File: config.mk
export PLATFORM = ihp-sg13g2
export DESIGN_NAME = lfsr_1
export DESIGN_NICKNAME = d
export VERILOG_FILES = /design/src/rtl/lfsr_1.sv
export SDC_FILE = /design/constraint.sdc
export NUM_CORES = 1
export LEC_CHECK = 0
export BUFFER_PORTS_ARGS = -buffer_cell sg13g2_buf_4
export CORE_AREA = 20 20 83 86
export DETAILED_ROUTE_END_ITERATION = 12
export DIE_AREA = 0 0 103 106
export PLACE_DENSITY = 0.69
export RECOVER_POWER = 25
export SLEW_MARGIN = 20
export SYNTH_ARGS = -nofsm -noshare
export SYNTH_HDL_FRONTEND = slang
export SYNTH_SLANG_ARGS = --single-unit
File: constraint.sdc
create_clock -name clk -period 0.8 [get_ports clk]
set_input_delay 0.16 -clock clk [delete_from_list [all_inputs] [get_ports clk]]
set_output_delay 0.16 -clock clk [all_outputs]
set_load 0.02 [all_outputs]
File: src/rtl/lfsr_1.sv
// lfsr_1: seeded 16-bit Fibonacci LFSR; loads seed on the first edge after reset, then shifts every cycle.
// A zero seed is replaced by ZERO_SUB so the register can never lock up in the all-zero state.
module lfsr_1 #(
    parameter int                 WIDTH    = 16,
    parameter logic [WIDTH-1:0]   TAPS     = 16'hB400,
    parameter logic [WIDTH-1:0]   ZERO_SUB = 16'h0001
) (
    input  logic             clk,
    input  logic             resetn,
    input  logic [WIDTH-1:0] seed,
    output logic [WIDTH-1:0] lfsr_out
);
    logic [WIDTH-1:0] q_q, q_d;
    logic             loaded_q;

    // Feedback bit is shifted into the LSB; the load edge takes seed instead of shifting.
    always_comb q_d = loaded_q ? {q_q[WIDTH-2:0], ^(q_q & TAPS)}
                               : ((seed == '0) ? ZERO_SUB : seed);

    always_ff @(posedge clk or negedge resetn) begin
        if (!resetn) begin
            q_q      <= '0;
            loaded_q <= 1'b0;
        end else begin
            q_q      <= q_d;
            loaded_q <= 1'b1;
        end
    end

    assign lfsr_out = q_q;
endmodule

==> results of run 1 <==
## Yosys cell counts
library cell and count:
xor2_1 2, xnor2_1 1, mux2_1 14, mux2_2 1, nor2_1 1, nor3_1 1, tiehi 1, nand4_1 1
a22oi_1 1, nor4_2 3, dfrbpq_1 17, buf_8 2
## layer usage
layer / vias to the layer above / track usage, % / routed length, um
Metal3: 0 / 5.695 / 1150
Metal1: 261 / - / -
Metal4: 0 / 0 / 0
Metal2: 201 / 9.885 / 1559
Metal5: - / 0 / 0
## cell type report
class	instances	area [um2]
Tie cell	1	7.258
Clock buffer	5	45.36
Sequential cell	17	832.8
Multi-Input combinational cell	25	420.9
Fill cell	218	1941
Clock inverter	3	16.33
Timing Repair Buffer	38	509.8
## metrics by stage
| step | hold WS [ns] | util [%] | cells | worst slack, ns | total power (uW) |
|---|---|---|---|---|---|
| after floorplan | 0.2570 | - | 45 | 0.1361 | 1416 |
| after global placement | 0.3097 | 47.16 | 81 | 0.06261 | 1608 |
| after detailed placement | 0.3128 | 47.16 | 81 | 0.04625 | 1610 |
| after CTS | 0.1590 | 48.80 | 89 | 0.07912 | 1930 |
| after global routing | 0.1456 | 48.56 | 89 | 0.03910 | 1983 |
| final | 0.1654 | 48.56 | 89 | 0.09477 | 1906 |
## cells by family (layout without fill, tap and decap cells)
group,count (synthesis),count (layout)
buffers and inverters,2,46
AOI/OAI and AO/OA,1,1
DFF,17,17
and+or+nand+nor,6,6
muxes,15,15
other,1,1
xor gates and xnor gates,3,3
## flip-flops by register name (all words and copies together), names as in the netlist
register / flops
loaded_q: 1
lfsr_out: 16
## final timing paths
check	from	endpoint	slack, ns	depth (start not counted)
worst max-delay path	lfsr_out[10]	lfsr_out[10]	0.09	1
worst min-delay path	seed[0]	lfsr_out[0]	0.17	3
worst max register to register	loaded_q	lfsr_out[5]	0.11	2
worst min register to register	lfsr_out[5]	lfsr_out[6]	0.33	1
max in group asynchronous	resetn	lfsr_out[10]	0.27	2
min in group asynchronous	resetn	lfsr_out[2]	0.25	1
## power by group through the flow
stage | Combinational, uW | Clock, uW | Sequential, uW
6_report | 318 | 319 | 1270
5_1_grt | 344 | 363 | 1280
4_1_cts | 327 | 332 | 1270
3_5_place_dp | 326 | 0 | 1280
3_3_place_gp | 325 | 0 | 1280
2_1_floorplan | 93.9 | 0 | 1320
==> flow_summary.yaml, run 1 <==
synthesis:
  syn_area_per_cell_um2: 29.07
  syn_area_mm2: 0.001308
  yosys.area.top_type: "dfrbpq_1"
  synth.area.top_cells: "dfrbpq_1 64%, mux2_1 19%, nor4_2 5.0%"
  synth_nets: 63
  synth_top_area_share_pct: 63.66
  synth_comb_area_leader: "multiplexers"
  synthSimpleGateAreaFrac_pct: 7.074
  synthDistinctLibCells: 12
  seq_area_frac_synth_pct: 63.66
  synth_compound_area_share_pct: 0.8293
  synth_seq_cells: 17
  synth_cells: 45
  synth.area.mux_share_pct: 20.94
  yosys_warnings: 1
  synth_xor_area_share_pct: 3.329
timing:
  drv_fanout: 0
  fin_worst_skew_ns: 0.004597
  maxSlewViolCount: 0
  setup_violations: 0
  worst_pin_slew_ns: 0.2168
  finalSetupTns_ns: 0
  finalCriticalPeriod_ns: 0.7052
  finalHoldViolCount: 0
  timing.fmax_ghz: 1.418
  finalCritPeriodShare_pct: 88.15
  rsz0062_at_grt: "false"
  relSlewSlack_pct: 91.35
die:
  fp.dieW_um: 103
  die_y_um: 106
  core-area_mm2: 0.003774
  placementRows: 16
  start_util_pct: 34.66
  n_tap_cell: 0
  num_io_pins: 34
  fp.dieArea_mm2: 0.01092
placed_design:
  place.port_buffers: 33
  place_hpwl_um: 2335
  place_area_mm2: 0.001780
  place.gp.congestion: 0.5391
clocking:
  cts_tree: "built"
  htreeDepth: 2
  ctsHoldBuffers: 0
  numCtsBuffers: 5
  cts_buffer_depth: 2
  post_cts.repair.setup_buffers: 0
  clock_latency_ns: 0.19
  cts.sinks: 17
  path_clk_slew_ns: 0.05
  ctsResizeCount: 0
  clock-root-buffer: "buf_2"
pwr:
  vdd_ir_drop_max_v: 0.004870
  powerDensity_mw_per_mm2: 1040
  seqPwrFrac_pct: 66.6
  net-switching-power_uw: 355.0
  p_leak_uw: 0.1343
  intPower_uw: 1551
  p_clk_share_pct: 16.7
  power_frac_comb_pct: 16.7
  swShare_pct: 18.63
detailed_routing:
  first_iter_violations: 15
  dr.pass1.iters: 2
  post_drt_wl_per_cell_um: 30.45
  drtAntennaViolNets: 0
  dr_total_vias: 462
  viasPerCell: 5.191
  drc: 0
  wl_um: 2710
final_layout:
  area_delta_synth_final_pct: 40.08
  nets: 106
  final_cell_mix: "32 x buf_4, 17 x dfrbpq_1, 14 x mux2_1"
  final_common_cell: "buf_4"
  final_area_mm2: 0.001833
  antenna_cells: 0
  drive_above_1_share_pct: 47.19
setup_path:
  worst_setup_path_start_kind: "register"
  cp_max_fo: 3
  cp_slowest_cell: "dfrbpq_1"
  path_cells: "buf_4"
  slowest_delay_ns: 0.23
  path_class: "reg2out"
  crit_family: "flip-flops"
  path_buf_inv: 1
  end_kind: "output pin"
  arrival_ns: 0.55
  critPathRequiredTime_ns: 0.64
grt:
  grt-ovfl-total: 0
  antenna_found_initial: 0
  grtUsageTotal_pct: 3.738
  grt_pass1_wl_um: 4089
  grt_pass1_vias: 554
  grt_max_degree: 9
worst_hold_path:
  hold_class: "in2reg"
outcome:
  status: "completed"
run:
  cap_viol_max_count: 0
Power figures use the tool's default switching activity.
==> run 2, diff against run 1 <==
- MAX_ROUTING_LAYER: default -> Metal4
==> run 2 against run 1 <==
Compared with the run above:
- worst setup slack improved by 0.0042 ns
- critical path type unchanged
- first-iteration DRC count rose by 6.7%
- flip-flop and latch count stayed put
- wire length shrank 0.11%
- cell count is the same
==> flow_summary.yaml, run 2 (same netlist as run 1, synthesis figures left out) <==
outcome:
  status: "completed"
setup_path:
  worst_setup_path_start_kind: "register"
  arrival_ns: 0.54
  cp_slowest_cell: "dfrbpq_1"
  path_cells: "buf_4"
  path_buf_inv: 1
  cp_max_fo: 3
  crit_family: "flip-flops"
  timing.critical_path.from: "lfsr_out[10]"
  critPathRequiredTime_ns: 0.64
  slowest_delay_ns: 0.23
  end_kind: "output pin"
  path_class: "reg2out"
  worstReg2RegStart: "loaded_q"
grt:
  grtUsageTotal_pct: 5.252
  grt-ovfl-total: 0
  antenna_found_initial: 0
  grt_pass1_vias: 553
  grt_pass1_wl_um: 4111
  grt_max_degree: 9
die:
  placementRows: 16
  start_util_pct: 34.66
  fp.dieArea_mm2: 0.01092
  n_tap_cell: 0
  die_y_um: 106
  core-area_mm2: 0.003774
  fp.dieW_um: 103
  num_io_pins: 34
final_layout:
  final_area_mm2: 0.001833
  largest_register_ffs: 16
  nets: 106
  final_cell_mix: "32 x buf_4, 17 x dfrbpq_1, 14 x mux2_1"
  drive_above_1_share_pct: 47.19
  area_delta_synth_final_pct: 40.08
  antenna_cells: 0
  layout.cells.non_filler: 89
  final_common_cell: "buf_4"
detailed_routing:
  post_drt_wl_per_cell_um: 30.42
  wl_um: 2707
  viasPerCell: 5.191
  drc: 0
  dr_total_vias: 462
  dr.pass1.iters: 2
  drtAntennaViolNets: 0
  first_iter_violations: 16
clocking:
  cts_buffer_depth: 2
  ctsResizeCount: 0
  numCtsBuffers: 5
  ctsHoldBuffers: 0
  htreeDepth: 2
  clock_latency_ns: 0.19
  clock-root-buffer: "buf_2"
  path_clk_slew_ns: 0.05
  cts.sinks: 17
  cts_tree: "built"
  post_cts.repair.setup_buffers: 0
timing:
  rsz0062_at_grt: "false"
  maxSlewViolCount: 0
  worst_pin_slew_ns: 0.2146
  timing.fmax_ghz: 1.427
  worst_hold_slack_ns: 0.1670
  drv_fanout: 0
  relSlewSlack_pct: 91.44
  finalHoldViolCount: 0
  setup_violations: 0
  finalCritPeriodShare_pct: 87.63
  finalCriticalPeriod_ns: 0.7010
  finalSetupTns_ns: 0
  fin_worst_skew_ns: 0.004129
placed_design:
  place.gp.congestion: 0.6698
  place.port_buffers: 33
  place_hpwl_um: 2335
  dp_cells: 81
  place_area_mm2: 0.001780
pwr:
  vdd_ir_drop_max_v: 0.004870
  finalPower_uw: 1905
  powerDensity_mw_per_mm2: 1039
  p_leak_uw: 0.1343
worst_hold_path:
  hp-start: "seed[0]"
  hold_class: "in2reg"
run:
  cap_viol_max_count: 0
-- run 2: cell counts in the layout (fill, tap and decap cells not counted) --
Identical to the previous run, type by type.
-- run 2: where the power goes --
| group | switching (uW) | internal [uW] |
|---|---|---|
| Combinational | 130 | 187 |
| Sequential | 40.2 | 1230 |
| Clock | 183 | 135 |
-- run 2: metal layers --
metal,vias to the layer above,track usage (%),wire length (um)
Metal2,201,9.885,1550
Metal4,0,0,0
Metal1,261,-,-
Metal3,0,5.695,1157
Metal5,-,-,0
-- run 2: per-stage QoR --
stage          setup WS [ns]  utilization (%)
2_1_floorplan         0.1361                -
6_report             0.09899            48.56
5_1_grt              0.03910            48.56
4_1_cts              0.07912            48.80
3_3_place_gp         0.06261            47.16
3_5_place_dp         0.04625            47.16
-- run 2: worst paths after layout --
check                           slack (ns)  cells after the start      endpoint
min in group asynchronous             0.25                      1   lfsr_out[2]
worst min register to register        0.33                      1   lfsr_out[6]
max in group asynchronous             0.27                      2  lfsr_out[10]
worst min-delay path                  0.17                      3   lfsr_out[0]
worst max register to register        0.11                      2   lfsr_out[5]
worst max-delay path                   0.1                      1  lfsr_out[10]
-- run 2: cell type report --
type                            count  area [um2]
Fill cell                         218        1941
Clock inverter                      3       16.33
Tie cell                            1       7.258
Clock buffer                        5       45.36
Sequential cell                    17       832.8
Multi-Input combinational cell     25       420.9
Timing Repair Buffer               38       509.8
==> run 3, diff against run 2 <==
==> constraint.sdc (replaced) <==
create_clock -name clk -period 0.8 [get_ports clk]
set_input_delay 0 -clock clk [delete_from_list [all_inputs] [get_ports clk]]
set_output_delay 0 -clock clk [all_outputs]
set_load 0.02 [all_outputs]
==> run 3 against run 2 <==
Compared with the run above:
- sequential power about the same
- highest routed layer is now Metal4
- largest cell class unchanged
- clock power up 3%
- die area unchanged
- design area up 9.4%
- non-clock buffer count up 13
==> flow_summary.yaml, run 3 (same netlist as run 1, synthesis figures left out) <==
grt:
  grt_pass1_vias: 586
  grt-ovfl-total: 0
  grtUsageTotal_pct: 5.414
  antenna_found_initial: 0
  grt_pass1_wl_um: 4240
  grt_max_degree: 9
detailed_routing:
  metal2_length_um: 1665
  dr_total_vias: 544
  post_drt_wl_per_cell_um: 29.09
  route.metal4.wl_um: 19
  drc: 0
  wl_metal3_um: 1282
  viasPerCell: 5.333
  drtAntennaViolNets: 0
  first_iter_violations: 12
  wl_um: 2967
  dr.pass1.iters: 3
setup_path:
  cp_max_fo: 2
  path_buf_inv: 2
  crit_family: "buffers and inverters"
  arrival_ns: 0.83
  r2r_cells: 2
  path_class: "in2reg"
  critPathRequiredTime_ns: 0.86
  path_depth: 5
  end_kind: "register"
  rr_endpoint: "lfsr_out[5]"
  slowest_delay_ns: 0.37
  regToRegSetupSlack_ns: 0.12
  cp_slowest_cell: "dlygate4sd3_1"
  worstSetupEndpoint: "lfsr_out[0]"
  timing.critical_path.from: "seed[8]"
  path_cells: "dlygate4sd3_1 > buf_4 > nor4_2 > nand4_1 > a22oi_1"
  worstReg2RegStart: "loaded_q"
  worst_setup_path_start_kind: "input port"
timing:
  maxSlewViolCount: 0
  setup_violations: 0
  worst_hold_slack_ns: 0.01609
  worst_pin_slew_ns: 0.2007
  fin_worst_skew_ns: 0.005130
  drv_fanout: 0
  relSlewSlack_pct: 91.99
  finalHoldViolCount: 0
  finalSetupTns_ns: 0
  finalCritPeriodShare_pct: 96.86
  finalCriticalPeriod_ns: 0.7749
  timing.fmax_ghz: 1.290
  rsz0062_at_grt: "false"
clocking:
  cts_tree: "built"
  clock_latency_ns: 0.19
  cts_buffer_depth: 2
  ctsHoldBuffers: 4
  htreeDepth: 2
  post_cts.repair.setup_buffers: 0
  ctsResizeCount: 0
  cts.sinks: 17
  numCtsBuffers: 5
  clock-root-buffer: "buf_2"
  path_clk_slew_ns: 0.05
final_layout:
  nFillCells: 200
  drive_above_1_share_pct: 35.29
  nets: 119
  area_delta_synth_final_pct: 53.26
  final_util_pct: 53.13
  antenna_cells: 0
  final_cell_mix: "25 x buf_4, 17 x dfrbpq_1, 14 x mux2_1, 14 x dlygate4sd3_1, 10 x buf_1"
  final_common_cell: "buf_4"
  layout.cells.non_filler: 102
  largest_register_ffs: 16
run:
  cap_viol_max_count: 0
die:
  core-area_mm2: 0.003774
  fp.dieArea_mm2: 0.01092
  num_io_pins: 34
  start_util_pct: 34.66
  die_y_um: 106
  n_tap_cell: 0
  fp.dieW_um: 103
  placementRows: 16
pwr:
  vdd_ir_drop_max_v: 0.009603
  p_leak_uw: 0.1291
  powerDensity_mw_per_mm2: 961.4
worst_hold_path:
  hold_class: "in2reg"
placed_design:
  place.port_buffers: 33
  place_hpwl_um: 2294
  dp_cells: 80
  place.gp.congestion: 0.6693
outcome:
  status: "completed"
==> run 3: changes by cell type in the layout (fill, tap and decap cells not counted) <==
cell / previous run / this run
buf_2: 6 / 7
buf_4: 32 / 25
dlygate4sd3_1: 0 / 14
buf_1: 5 / 10
==> run 3: how the worst min path moves through the flow <==
stage	from	to	slack, ns	cells past startpoint
after detailed placement	resetn	lfsr_out[14]	0.20	1
after CTS	seed[6]	lfsr_out[6]	0.003	2
after global routing	seed[11]	lfsr_out[11]	0.002	2
after global placement	seed[13]	lfsr_out[13]	0.20	2
final	seed[11]	lfsr_out[11]	0.02	2
after floorplan	resetn	lfsr_out[0]	0.1	0
==> run 3: power by group <==
| group | switching (uW) | internal [uW] |
|---|---|---|
| Clock | 191 | 135 |
| Sequential | 36.9 | 1230 |
| Combinational | 139 | 198 |
==> run 3: cell type report <==
cell class / instances / area (um2) / share of cell area (%)
sequential: 17 / 832.8 / 41.54
multi-input combinational: 25 / 420.9 / 21.00
tie: 1 / 7.258 / 0.3620
timing repair buffer: 51 / 682.2 / 34.03
clock buffer: 5 / 45.36 / 2.262
clock inverter: 3 / 16.33 / 0.8145
==> run 3: stage by stage <==
stage          worst slack, ns  cell area (um2)  power (uW)
3_3_place_gp            0.1420             1773        1607
2_1_floorplan           0.1361             1308        1416
6_report               0.02510             2005        1928
5_1_grt               0.003955             2005        1998
4_1_cts                0.04741             1900        1944
3_5_place_dp            0.1277             1773        1608
==> run 3: layer usage <==
metal | GRT usage [%] | part of all wire [%]
Metal2 | 9.977 | 56
Metal3 | 6.024 | 43
Metal4 | 0 | 0.64
Metal5 | - | 0
